==> src/rtl/acq_sequencer_if.sv <==
// CPU I/O bus, sample source and buffer RAM port of the acquisition sequencer.
// The master side is the surrounding system; the slave side is the sequencer.
interface acq_sequencer_if;
    logic [15:0] io_addr;
    logic        write_IO;
    logic        read_IO;
    logic [15:0] io_rdata;
    logic        io_rvalid;
    logic        sample_valid;
    logic [7:0]  sample_data;
    logic        buf_en;
    logic        buf_we;
    logic [7:0]  buf_addr;
    logic [7:0]  buf_wdata;
    logic [7:0]  buf_rdata;
    logic        interrupt;

    modport master (
        output io_addr, write_IO, read_IO, sample_valid, sample_data, buf_rdata,
        input  io_rdata, io_rvalid, buf_en, buf_we, buf_addr, buf_wdata, interrupt
    );

    modport slave (
        input  io_addr, write_IO, read_IO, sample_valid, sample_data, buf_rdata,
        output io_rdata, io_rvalid, buf_en, buf_we, buf_addr, buf_wdata, interrupt
    );
endinterface

==> src/rtl/acq_sequencer.sv <==
// Sequences 256-sample captures into an external 256x8 buffer and arbitrates
// that buffer port between capture writes and CPU reads of the 0x55xx window.
module acq_sequencer #(
    parameter logic [15:0] ADDR_START  = 16'h5000,
    parameter logic [15:0] ADDR_ACK    = 16'h5001,
    parameter logic [15:0] ADDR_STATUS = 16'h5002,
    parameter logic [15:0] BUF_BASE    = 16'h5500
) (
    input  logic          clk,
    input  logic          rst,
    acq_sequencer_if.slave bus
);

    typedef enum logic [1:0] {
        ST_IDLE    = 2'd0,
        ST_CAPTURE = 2'd1,
        ST_DONE    = 2'd2
    } state_t;

    state_t      r_state;
    logic [8:0]  r_count;
    logic        r_rd_drop;
    logic        r_pend_v;
    logic [7:0]  r_pend_addr;
    logic        r_rd_s2;
    logic [7:0]  r_rd_a2;
    logic [15:0] r_dq [2];
    logic [1:0]  r_dq_cnt;
    logic        r_buf_en;
    logic        r_buf_we;
    logic [7:0]  r_buf_addr;
    logic [7:0]  r_buf_wdata;
    logic [15:0] r_io_rdata;
    logic        r_io_rvalid;
    logic        r_interrupt;

    logic        w_wr_start;
    logic        w_wr_ack;
    logic        w_in_window;
    logic        w_rd_drop;
    logic        w_rd_buf;
    logic        w_rd_dir;
    logic        w_samp_acc;
    logic        w_rsp_pop;
    logic [15:0] w_dir_data;

    assign w_wr_start  = bus.write_IO && (bus.io_addr == ADDR_START);
    assign w_wr_ack    = bus.write_IO && (bus.io_addr == ADDR_ACK);
    assign w_in_window = (bus.io_addr[15:8] == BUF_BASE[15:8]);
    assign w_rd_drop   = bus.read_IO && r_pend_v;
    assign w_rd_buf    = bus.read_IO && !r_pend_v && w_in_window;
    assign w_rd_dir    = bus.read_IO && !r_pend_v && !w_in_window;
    // An abort on the same edge as a sample wins; that sample is not captured.
    assign w_samp_acc  = (r_state == ST_CAPTURE) && bus.sample_valid && !w_wr_ack;
    assign w_rsp_pop   = !r_rd_s2 && (r_dq_cnt != 2'd0);

    always_comb begin
        w_dir_data = '0;
        if (bus.io_addr == ADDR_STATUS)
            w_dir_data = {r_state, r_rd_drop, 4'b0000, r_count};
    end

    always_ff @(posedge clk or negedge rst) begin
        if (!rst) begin
            r_state     <= ST_IDLE;
            r_count     <= '0;
            r_rd_drop   <= 1'b0;
            r_pend_v    <= 1'b0;
            r_pend_addr <= '0;
            r_rd_s2     <= 1'b0;
            r_rd_a2     <= '0;
            r_dq[0]     <= '0;
            r_dq[1]     <= '0;
            r_dq_cnt    <= '0;
            r_buf_en    <= 1'b0;
            r_buf_we    <= 1'b0;
            r_buf_addr  <= '0;
            r_buf_wdata <= '0;
            r_io_rdata  <= '0;
            r_io_rvalid <= 1'b0;
            r_interrupt <= 1'b0;
        end else begin
            case (r_state)
                ST_IDLE: begin
                    if (w_wr_start) begin
                        r_state <= ST_CAPTURE;
                        r_count <= '0;
                    end
                end
                ST_CAPTURE: begin
                    if (w_wr_ack) begin
                        r_state <= ST_IDLE;
                    end else if (w_samp_acc) begin
                        r_count <= r_count + 9'd1;
                        if (r_count == 9'd255) begin
                            r_state     <= ST_DONE;
                            r_interrupt <= 1'b1;
                        end
                    end
                end
                ST_DONE: begin
                    if (w_wr_ack) begin
                        r_state     <= ST_IDLE;
                        r_interrupt <= 1'b0;
                    end
                end
                default: r_state <= ST_IDLE;
            endcase

            if (w_rd_drop)
                r_rd_drop <= 1'b1;
            else if ((r_state == ST_IDLE) && w_wr_start)
                r_rd_drop <= 1'b0;

            // Port priority: capture write, then the parked read, then a fresh read.
            if (w_samp_acc) begin
                r_buf_en    <= 1'b1;
                r_buf_we    <= 1'b1;
                r_buf_addr  <= r_count[7:0];
                r_buf_wdata <= bus.sample_data;
                if (w_rd_buf) begin
                    r_pend_v    <= 1'b1;
                    r_pend_addr <= bus.io_addr[7:0];
                end
            end else if (r_pend_v) begin
                r_buf_en    <= 1'b1;
                r_buf_we    <= 1'b0;
                r_buf_addr  <= r_pend_addr;
                r_buf_wdata <= '0;
                r_pend_v    <= 1'b0;
            end else if (w_rd_buf) begin
                r_buf_en    <= 1'b1;
                r_buf_we    <= 1'b0;
                r_buf_addr  <= bus.io_addr[7:0];
                r_buf_wdata <= '0;
            end else begin
                r_buf_en    <= 1'b0;
                r_buf_we    <= 1'b0;
                r_buf_addr  <= '0;
                r_buf_wdata <= '0;
            end

            r_rd_s2 <= r_buf_en && !r_buf_we;
            r_rd_a2 <= r_buf_addr;

            // Buffer responses are fixed-latency so they take the response slot;
            // status/unmapped responses wait in a short queue if they collide.
            if (r_rd_s2) begin
                r_io_rvalid <= 1'b1;
                r_io_rdata  <= {r_rd_a2, bus.buf_rdata};
            end else if (r_dq_cnt != 2'd0) begin
                r_io_rvalid <= 1'b1;
                r_io_rdata  <= r_dq[0];
            end else begin
                r_io_rvalid <= 1'b0;
                r_io_rdata  <= '0;
            end

            case ({w_rd_dir, w_rsp_pop})
                2'b10: begin
                    if (r_dq_cnt == 2'd0)
                        r_dq[0] <= w_dir_data;
                    else
                        r_dq[1] <= w_dir_data;
                    if (r_dq_cnt != 2'd2)
                        r_dq_cnt <= r_dq_cnt + 2'd1;
                end
                2'b01: begin
                    r_dq[0]  <= r_dq[1];
                    r_dq_cnt <= r_dq_cnt - 2'd1;
                end
                2'b11: begin
                    if (r_dq_cnt == 2'd1) begin
                        r_dq[0] <= w_dir_data;
                    end else begin
                        r_dq[0] <= r_dq[1];
                        r_dq[1] <= w_dir_data;
                    end
                end
                default: ;
            endcase
        end
    end

    assign bus.buf_en    = r_buf_en;
    assign bus.buf_we    = r_buf_we;
    assign bus.buf_addr  = r_buf_addr;
    assign bus.buf_wdata = r_buf_wdata;
    assign bus.io_rdata  = r_io_rdata;
    assign bus.io_rvalid = r_io_rvalid;
    assign bus.interrupt = r_interrupt;

endmodule

==> src/flat_wrapper.sv <==
// flat-port wrapper written by rule: the top's interface ports become plain ports
module acq_sequencer_flat 
#(
    parameter logic [15:0] ADDR_START  = 16'h5000,
    parameter logic [15:0] ADDR_ACK    = 16'h5001,
    parameter logic [15:0] ADDR_STATUS = 16'h5002,
    parameter logic [15:0] BUF_BASE    = 16'h5500
)
  (clk, rst, bus_io_addr, bus_write_IO, bus_read_IO, bus_sample_valid, bus_sample_data, bus_buf_rdata, bus_io_rdata, bus_io_rvalid, bus_buf_en, bus_buf_we, bus_buf_addr, bus_buf_wdata, bus_interrupt);
  acq_sequencer_if bus_i ();
  input  logic clk;
  input  logic rst;
  input wire logic [$bits(bus_i.io_addr)-1:0] bus_io_addr;
  input wire logic [$bits(bus_i.write_IO)-1:0] bus_write_IO;
  input wire logic [$bits(bus_i.read_IO)-1:0] bus_read_IO;
  input wire logic [$bits(bus_i.sample_valid)-1:0] bus_sample_valid;
  input wire logic [$bits(bus_i.sample_data)-1:0] bus_sample_data;
  input wire logic [$bits(bus_i.buf_rdata)-1:0] bus_buf_rdata;
  output wire logic [$bits(bus_i.io_rdata)-1:0] bus_io_rdata;
  output wire logic [$bits(bus_i.io_rvalid)-1:0] bus_io_rvalid;
  output wire logic [$bits(bus_i.buf_en)-1:0] bus_buf_en;
  output wire logic [$bits(bus_i.buf_we)-1:0] bus_buf_we;
  output wire logic [$bits(bus_i.buf_addr)-1:0] bus_buf_addr;
  output wire logic [$bits(bus_i.buf_wdata)-1:0] bus_buf_wdata;
  output wire logic [$bits(bus_i.interrupt)-1:0] bus_interrupt;
  assign bus_i.io_addr = bus_io_addr;
  assign bus_i.write_IO = bus_write_IO;
  assign bus_i.read_IO = bus_read_IO;
  assign bus_i.sample_valid = bus_sample_valid;
  assign bus_i.sample_data = bus_sample_data;
  assign bus_i.buf_rdata = bus_buf_rdata;
  assign bus_io_rdata = bus_i.io_rdata;
  assign bus_io_rvalid = bus_i.io_rvalid;
  assign bus_buf_en = bus_i.buf_en;
  assign bus_buf_we = bus_i.buf_we;
  assign bus_buf_addr = bus_i.buf_addr;
  assign bus_buf_wdata = bus_i.buf_wdata;
  assign bus_interrupt = bus_i.interrupt;
  acq_sequencer #(.ADDR_START(ADDR_START), .ADDR_ACK(ADDR_ACK), .ADDR_STATUS(ADDR_STATUS), .BUF_BASE(BUF_BASE)) u_core (.clk(clk), .rst(rst), .bus(bus_i));
endmodule
==> config.mk <==
export PLATFORM = ihp-sg13g2
export DESIGN_NAME = acq_sequencer_flat
export DESIGN_NICKNAME = d
export VERILOG_FILES = /design/src/rtl/acq_sequencer_if.sv /design/src/rtl/acq_sequencer.sv /design/src/flat_wrapper.sv
export SDC_FILE = /design/constraint.sdc
export NUM_CORES = 1
export LEC_CHECK = 0
export BUFFER_PORTS_ARGS = -buffer_cell sg13g2_buf_2
export CAP_MARGIN = 20
export CORE_ASPECT_RATIO = 0.7
export CORE_MARGIN = 22
export CORE_UTILIZATION = 43
export DETAILED_ROUTE_END_ITERATION = 12
export GPL_TIMING_DRIVEN = 0
export PLACE_DENSITY_LB_ADDON = 0.15
export SLEW_MARGIN = 10
export SYNTH_ARGS = -nofsm -noshare
export SYNTH_HDL_FRONTEND = slang
export SYNTH_SLANG_ARGS = --single-unit
export TNS_END_PERCENT = 10
==> constraint.sdc <==
create_clock -name clk -period 2.9 [get_ports clk]
set_input_delay 0 -clock clk [delete_from_list [all_inputs] [get_ports clk]]
set_output_delay 0 -clock clk [all_outputs]
set_load 0.01 [all_outputs]
# Word-level counts from Yosys, hierarchy flattened
# Index checks and enable logic that the tools add are counted.
# op_classes
n_lt_le_gt_ge,0
n_mux,40
multipliers,0
n_reduce_logical,32
n_bitwise,0
n_addsub,3
n_eq_ne,24
shift,0
n_div,0
# ops
cell,count
two-way mux 16 bit,7
== test 16 x 15 -> 1 bit (second input constant),3
one-hot mux 16 bit (3 select lines),1
two-way mux 8 bit,4
one-hot mux 16 bit (2 select lines),1
two-way mux 9 bit,3
one-hot mux 9 bit (2 select lines),1
two-way mux 1 bit,14
two-way mux 2 bit,6
!= test 2 x 1 -> 1 bit (second input constant),6
nonzero test 2 bit,6
logical AND 1 bit,11
!= test 2 bit (second input constant),5
adder 9 x 1 -> 9 bit (second input constant),1
== test 9 x 8 -> 1 bit (second input constant),1
== test 8 x 7 -> 1 bit (second input constant),1
AND reduction 4 bit,2
== test 2 x 1 -> 1 bit (second input constant),3
== test 2 bit (second input constant),3
one-hot mux 2 bit (3 select lines),1
AND reduction 2 bit,3
zero test 1 bit,5
AND reduction 5 bit,1
zero test 2 bit,2
other kinds (8),8
# word_totals
romBits,0
ff_bits,100
word_cells,116
inputBits,37
latchBits,0
ram_bits,0
mem_count,0

# Logic depth before layout (Yosys ltp)
# Gate-level depths: netlist (run 1).
# depth
ltp_word,7
mapped_depth,8
ltp_nobuf,6

# Worst setup path after synthesis (run 1)
# OpenSTA, ideal clock, no wires.
# synth_path
path_type,reg2reg
startpoint,register u_core.r_state[0]
endpoint,register u_core.r_count[2]
path_buffers,2
stages_incl_launch_ff,7
path_slack_ps,1754
setup_ps,131
arrival_ps,1015
required_time_ps,2769
path_cell_list,dfrbpq_1 > nor2b_2 > and2_1 > buf_1 > buf_1 > nand4_1 > a22oi_1
# synth_via
elab_chain_len,5
# synth_lines
item,line_no,text
from (decl),acq_sequencer.sv:20,state_t r_state;
from (signal assigned),acq_sequencer.sv:65,r_state <= ST_IDLE;
from (signal assigned),acq_sequencer.sv:86,r_state <= ST_CAPTURE;
from (signal assigned),acq_sequencer.sv:92,r_state <= ST_IDLE;
== test 2 x 1 -> 1 bit,"acq_sequencer.sv:54, acq_sequencer.sv:83",
logical AND 1 bit (2 in a row),acq_sequencer.sv:54,assign w_samp_acc = (r_state == ST_CAPTURE) && bus.sample_valid && !w_wr_ack;
!= test 2 x 1 -> 1 bit (no line),--,
AND reduction 4 bit (no line),--,
to (signal assigned),acq_sequencer.sv:94,r_count <= r_count + 9'd1;
to (decl),acq_sequencer.sv:21,logic [8:0] r_count;
# Parallel ways exist; a longest one is shown, timed or not.
# A chain may end at the register's enable or synchronous reset.

# Final worst setup path (run 1)
# layout_path
startpoint,register u_core.r_state[0]
endpoint,register u_core.r_count[5]
# The elaborated chain is that of the path after synthesis.

==> impl_metrics.toml, run 1 <==
[status]
status = "complete, but fails checks"
violations_in_the_final_reports = "max-fanout violations"

[die]
die_area_sq_mm = 0.0302
die_w_microns = 198
num_tap_cells = 0
floorplan.core_area_sq_mm = 0.0163
num_io_pins = 73
dieHeight_microns = 152
placementRows = 28
floorplan.initialDensity_pct = 44.0

[placement]
placer_congestion_estimate = 0.512
placed_cell_area_sq_mm = 0.00809
port_buffers = 72
dpl.hpwl_microns = 11300
dp_worst_setup_slack_ns = 1.32
place_inst = 490

[cts]
cts-buffers-inserted = 17
cts.path.max_buffers = 2
cts.reportedPaths.clkPinSlew_ns = 0.03
cts.sink_count = 92
htree_levels = 4
cts.repair.resized = 0
cts_root_buf = "sg13g2_buf_8"
cts_tree = "built"
clock_latency_ns = 0.30

[global_routing]
grt_max_degree = 17
grt.total_usage_pct = 6.69
grt_first_pass_wirelength_microns = 22800
initial_antenna_violation_count = 0
globalRouteOverflowTotal = 0
grt_pass1_vias = 3434

[setup_path]
cp-end-kind = "flop"
critical_path_arrival_ns = 1.73
critical_path.max_fanout = 8
r2r_slack_ns = 1.32
cp-start-kind = "flop"
critical_path_class = "reg -> reg"
crit_required_ns = 3.05

[worst_hold_path]
min_path_type = "in -> async"

[power_and_ir_drop]
worst_case_vdd_ir_drop_mv = 5.01
power_mw = 3.17
leakage_nw = 506
power.density_cell_area_mw_per_mm2 = 343

[logic_synthesis]
yosys_register_bits = 92
dominantRegCellSynth = "sg13g2_dfrbpq_1"
yosysWarnings = 1
synthTopCellsByArea = "sg13g2_dfrbpq_1 63%, sg13g2_a22oi_1 5.7%, sg13g2_o21ai_1 3.8%, sg13g2_a21oi_1 3.5%, sg13g2_nand2_1 3.2%"
ys_seq_area_share_pct = 62.8
yosys_top_cell_by_area = "sg13g2_dfrbpq_1"
syn_avg_cell_area_sq_um = 18.8
synth_commonest_cells = "92 x sg13g2_dfrbpq_1, 38 x sg13g2_a22oi_1, 35 x sg13g2_inv_1"
post_synth_inst_count = 383
synth_cell_type_count = 31
netlist.area_leader.share_pct = 62.8
synth_nets = 420
library_cell_with_the_highest_instance_count_after_synthesis = "sg13g2_dfrbpq_1"
syn-cell-area_sq_mm = 0.00718

[sta]
period_share_pct = 54.6
total_setup_violations_reported_at_the_end_of_the_flow = 0
setup_repair_after_global_routing_missed_its_margin = "false"
final.setup.tns_ns = 0
actual_transition_at_the_worst_max_transition_pin_ns = 0.436
clock-skew-final_ns = 0.0141
finalWorstSetupSlack_ns = 1.32
number_of_pins_exceeding_their_max_slew_limit_in_the_final_report = 0
fanout_violations = 1
timing_hold_violations_final = 0
hold_ws_ns = 0.0382
final_period_minus_worst_setup_slack_ns = 1.58
slew_headroom_pct = 82.6
max_freq_mhz = 632

[final_layout]
finalInstanceArea_sq_mm = 0.00927
num_antenna_cells = 0
design.final.nets = 571
area_growth_pct = 29.1
fillerInstances = 856
layout.core_utilization_pct = 56.8
layout-drive-gt1-share_pct = 18.8
instances_no_fill = 536

[flow_run]
max_cap_viols = 0

[drt]
wire_per_inst_microns = 27.6
detailedRoute.firstIterationViolations = 179
remaining_drc_errors = 0
via_count = 3228
drt-total-wl_microns = 14800
dr_pass1_iterations = 5
via_per_inst = 6.02
detail-route-antenna-nets = 0
==> cell type report <==
class                   count  area (sq um)  area share, %
multi-input cells         234          2290           24.7
flip-flops and latches     92          4510           48.6
inverters                  36           201           2.17
plain buffers              21           185           2.00
clock buffers              17           749           8.09
clock inverters             4          21.8          0.235
repair buffers            132          1320           14.2
==> worst paths after layout <==
check / cells after the start / from / to
hold reg to reg: 0 / u_core.bus.buf_addr[7] / u_core.r_rd_a2[7]
max in group asynchronous: 4 / rst / u_core.bus.io_rdata[4]
min in group clk: 4 / bus_sample_valid / u_core.r_state[0]
hold / removal: 2 / rst / u_core.bus.io_rdata[12]
setup reg to reg: 8 / u_core.r_state[0] / u_core.r_count[5]
setup / recovery: 8 / u_core.r_state[0] / u_core.r_count[5]
==> power breakdown <==
| group | switching (mW) | internal, mW |
|---|---|---|
| Combinational | 0.0897 | 0.0751 |
| Sequential | 0.0173 | 1.78 |
| Clock | 0.380 | 0.829 |
| Total | 0.487 | 2.69 |
==> cells by family (layout without fill, tap and decap cells) <==
family	Yosys count	after routing	synth area share, %
compound gates	100	100	13.9
buf+inv	57	210	5.38
flops	92	92	62.8
mux	9	9	2.27
simple gates	125	125	15.7
==> sequential cells by signal, indices dropped and copies added (netlist names) <==
| signal | cells |
|---|---|
| u_core.bus.io_rdata | 16 |
| u_core.bus.buf_en | 1 |
| u_core.r_rd_drop | 1 |
| u_core.r_count | 9 |
| u_core.bus.buf_addr | 8 |
| u_core.bus.buf_wdata | 8 |
| u_core.bus.io_rvalid | 1 |
| u_core.r_pend_addr | 8 |
| u_core.r_state | 2 |
| u_core.r_dq_cnt | 2 |
| u_core.bus.interrupt | 1 |
| u_core.r_pend_v | 1 |
| u_core.r_dq | 24 |
| u_core.bus.buf_we | 1 |
| u_core.r_rd_a2 | 8 |
| u_core.r_rd_s2 | 1 |
==> critical path, stage by stage, from the launching register on <==
cell	delay, ns
sg13g2_dfrbpq_1	0.28
sg13g2_nor2b_2	0.19
sg13g2_buf_1	0.20
sg13g2_and2_1	0.13
sg13g2_buf_1	0.12
sg13g2_buf_1	0.11
sg13g2_buf_1	0.16
sg13g2_nand4_1	0.15
sg13g2_a22oi_1	0.10
==> per-layer routing <==
layer	wire length [microns]	GRT usage [%]
Metal3	7010	11.7
Metal2	7450	15.2
Metal4	343	0.219
Metal5	6	0
==> cells in the final DEF (no fill, tap or decap) <==
master,netlist,layout
sg13g2_nand2_2,1,1
sg13g2_nor4_1,3,3
sg13g2_buf_16,0,16
sg13g2_inv_1,35,39
sg13g2_a221oi_1,1,1
sg13g2_nand3_1,25,25
sg13g2_nor4_2,1,1
sg13g2_nand2b_1,4,4
sg13g2_buf_1,17,52
sg13g2_inv_4,1,1
sg13g2_nor2_1,8,8
sg13g2_nand3b_1,1,1
sg13g2_or2_1,1,1
sg13g2_dfrbpq_1,92,92
sg13g2_dlygate4sd3_1,0,25
sg13g2_nand4_1,4,4
sg13g2_nor2b_1,5,5
sg13g2_o21ai_1,30,30
sg13g2_nor3_1,7,7
sg13g2_a21oi_1,28,28
sg13g2_buf_8,1,2
sg13g2_buf_4,2,2
sg13g2_a21oi_2,2,2
sg13g2_a21o_1,1,1
sg13g2_mux2_1,9,9
sg13g2_and2_1,24,24
sg13g2_buf_2,1,73
sg13g2_or3_1,3,3
sg13g2_nand2_1,32,32
sg13g2_nor2_2,1,1
sg13g2_a22oi_1,38,38
sg13g2_and4_1,3,3
sg13g2_nor2b_2,2,2
==> timing repair <==
action	4_1_cts	5_1_grt
endpoints found under the setup margin	0	0
hold buffers	25	0
hold endpoints to repair	33	0
setup buffers	0	0
Note: power is estimated with default switching activity, not from simulation.
==> inputs of run 2 (changes only) <==
--- a/config.mk
+++ b/config.mk
@@ -5,6 +5,7 @@
 export SDC_FILE = /design/constraint.sdc
 export NUM_CORES = 1
 export LEC_CHECK = 0
+export ABC_AREA = 1
 export BUFFER_PORTS_ARGS = -buffer_cell sg13g2_buf_2
 export CAP_MARGIN = 20
 export CORE_ASPECT_RATIO = 0.7
==> constraint.sdc (replaced) <==
create_clock -name clk -period 1.52 [get_ports clk]
set_input_delay 0 -clock clk [delete_from_list [all_inputs] [get_ports clk]]
set_output_delay 0 -clock clk [all_outputs]
set_load 0.01 [all_outputs]
==> run 2 against run 1 <==
Effect of this change:
- count of clock-buffer cells in the layout unchanged
- the flow still finishes with violations (max-fanout violations)
- sequential power up 140%
- clock power grew 90%
- synthesized cell count grew 7.6%
- cell area up 1.0%
- core utilization up 0.21 points
- worst hold slack better by 0.011 ns
- clock skew is 0.0074 ns lower
- critical path depth rose by 6
- combinational power rose to 9.5 times the previous value
- total power rose to 2.6 times the previous value
- via count down 4.6%
- largest cell class unchanged
==> impl_metrics.toml, run 2 <==
[drt]
detail-route-antenna-nets = 0
detailedRoute.firstIterationViolations = 130
metal3_wirelength_microns = 6710
drt-total-wl_microns = 13900
wire_per_inst_microns = 24.7
remaining_drc_errors = 0
metal4_wire_len_microns = 132
drt-metal2-wl_microns = 7110
via_per_inst = 5.46
via_count = 3078
dr_pass1_iterations = 4

[die]
num_io_pins = 73
floorplan.core_area_sq_mm = 0.0164
placementRows = 28
die_w_microns = 199
num_tap_cells = 0
floorplan.initialDensity_pct = 44.2
die_area_sq_mm = 0.0304
dieHeight_microns = 153

[sta]
total_setup_violations_reported_at_the_end_of_the_flow = 0
clock-skew-final_ns = 0.00669
period_share_pct = 91.0
number_of_pins_exceeding_their_max_slew_limit_in_the_final_report = 0
final.setup.tns_ns = 0
setup_repair_after_global_routing_missed_its_margin = "false"
hold_ws_ns = 0.0497
finalWorstSetupSlack_ns = 0.137
slew_headroom_pct = 90.5
max_freq_mhz = 723
actual_transition_at_the_worst_max_transition_pin_ns = 0.238
fanout_violations = 1
final_period_minus_worst_setup_slack_ns = 1.38
timing_hold_violations_final = 0

[global_routing]
initial_antenna_violation_count = 0
grt_pass1_vias = 3405
grt_max_degree = 17
globalRouteOverflowTotal = 0
grt.total_usage_pct = 6.43
grt_first_pass_wirelength_microns = 22100

[setup_path]
cp-start-kind = "input port"
critical_path.slowest_cell = "sg13g2_dlygate4sd3_1"
crit_path_frequent_cell = "sg13g2_buf_4"
crit_required_ns = 1.70
path_delay_family = "buffers and inverters"
timing.critical_path.buf_inv = 6
critical_path_class = "in -> reg"
cp-end-kind = "flop"
critical_path.max_fanout = 8
critical_path_cell_by_cell = "dlygate4sd3_1 -> buf_2 -> nor2_1 -> nand2_1 -> nor2_2 -> nand4_1 -> nand2_2 -> nor2b_2 -> buf_4 -> buf_4 -> nand2_1 -> buf_8 -> buf_4 -> mux2_1"
crit_path_max_incr_delay_ns = 0.36
critical_path_arrival_ns = 1.56

[power_and_ir_drop]
leakage_nw = 507
power_mw = 8.15
power.density_cell_area_mw_per_mm2 = 870
worst_case_vdd_ir_drop_mv = 13.0

[final_layout]
instances_no_fill = 564
commonest_cells_after_routing_fill_and_taps_aside = "92 x sg13g2_dfrbpq_1, 79 x sg13g2_buf_2, 74 x sg13g2_nand2_1"
multi_input_area_sq_mm = 0.00232
layout-drive-gt1-share_pct = 22.0
layout.core_utilization_pct = 57.0
layout.area.seq_sq_mm = 0.00451
finalInstanceArea_sq_mm = 0.00936
num_antenna_cells = 0
largest_register = "u_core.r_dq"
fillerInstances = 880
layout.cells.most_common = "sg13g2_dfrbpq_1"
flip_flop_count_of_the_largest_register_after_layout = 24
design.final.nets = 599
area_growth_pct = 29.2

[logic_synthesis]
syn_avg_cell_area_sq_um = 17.6
complex_gate_fraction_of_the_synthesized_area_pct = 11.8
synth_nets = 449
syn-cell-area_sq_mm = 0.00725
ys_seq_area_share_pct = 62.2
synthMuxAreaShare_pct = 1.50
yosys_register_bits = 92
synthTopCellsByArea = "sg13g2_dfrbpq_1 62%, sg13g2_nand2_1 7.4%, sg13g2_a21oi_1 4.4%, sg13g2_inv_1 3.7%, sg13g2_o21ai_1 3.3%"
synth_simple_gate_area_share_pct = 18.2
xor_xnor_fraction_of_synth_area_pct = 0.401
netlist.area_leader.share_pct = 62.2
library_cell_with_the_highest_instance_count_after_synthesis = "sg13g2_dfrbpq_1"
yosysWarnings = 1
dominantRegCellSynth = "sg13g2_dfrbpq_1"
synth_comb_area_leader = "simple AND/OR/NAND/NOR gates"
post_synth_inst_count = 412
synth_cell_type_count = 26
synth_commonest_cells = "92 x sg13g2_dfrbpq_1, 74 x sg13g2_nand2_1, 49 x sg13g2_inv_1"
yosys_top_cell_by_area = "sg13g2_dfrbpq_1"

[placement]
place_inst = 517
placer_congestion_estimate = 0.512
placed_cell_area_sq_mm = 0.00814
dp_worst_setup_slack_ns = -0.115
dpl.hpwl_microns = 10700
port_buffers = 72

[cts]
cts_root_buf = "sg13g2_buf_8"
clock_latency_ns = 0.29
htree_levels = 4
cts_tree = "built"
cts.reportedPaths.clkPinSlew_ns = 0.03
cts-buffers-inserted = 17
cts.sink_count = 92
cts.path.max_buffers = 2

[flow_run]
max_cap_viols = 0

[worst_hold_path]
min_path_type = "in -> reg"

[status]
violations_in_the_final_reports = "max-fanout violations"
status = "complete, but fails checks"
[run 2: cell types whose count changed after synthesis, sizes merged, moves of 7 or more]
| cell | previous run | this run |
|---|---|---|
| nand2 | 33 | 79 |
| a22oi | 38 | 11 |
| nor2 | 9 | 31 |
| inv | 36 | 52 |
| nor2b | 7 | 23 |
| nand3 | 25 | 10 |
| and2 | 24 | 12 |
| a21o | 1 | 12 |
| a21oi | 30 | 37 |
[run 2: final cells by class]
cell class              count  share of cell area [%]
repair buffers            131                    14.3
clock buffers              17                    8.01
flip-flops and latches     92                    48.1
plain buffers              15                    1.51
clock inverters             4                   0.233
inverters                  52                    3.08
multi-input cells         253                    24.8
[run 2: kinds of logic after synthesis]
group           count (synthesis)
compound gates                 86
xor+xnor                        2
buf+inv                        67
flops                          92
mux                             6
simple gates                  159
[run 2: repair_timing]
action | CTS | global route
hold endpoints to repair | 31 | 0
endpoints found under the setup margin | 10 | 18
setup buffers | 0 | 0
hold buffers | 26 | 0
pin swaps | 0 | 1
gates cloned | 0 | 0
resized for setup | 2 | 6
[run 2: final timing paths]
kind / startpoint / end / slack (ns) / cells past startpoint
hold reg to reg: u_core.bus.buf_addr[4] / u_core.r_rd_a2[4] / 0.20 / 0
setup / recovery: bus_io_addr[7] / u_core.r_pend_addr[7] / 0.14 / 14
hold / removal: bus_io_addr[6] / u_core.bus.buf_addr[6] / 0.05 / 3
min in group asynchronous: rst / u_core.r_dq[7] / 0.19 / 3
max in group asynchronous: rst / u_core.r_count[3] / 0.79 / 5
setup reg to reg: u_core.r_state[0] / u_core.r_pend_addr[7] / 0.14 / 10
[run 2: worst min-delay path: cells and delay by family]
family / cells / cell delay [ns]
buffers and inverters: 1 / 0.07
AO/OA/AOI/OAI: 2 / 0.22
[run 2: layer usage]
layer   vias up  track usage (%)  part of all wire, %
Metal1     1697                -                    -
Metal5        -                0                    0
Metal3       15             11.3                   48
Metal4        0                0                 0.95
Metal2     1366             14.8                   51
[run 2: where the power goes]
part | switching, mW | total, mW | internal (mW)
sequential | 0.178 | 4.28 | 4.10
combinational | 0.881 | 1.56 | 0.683
clock | 0.721 | 2.30 | 1.58
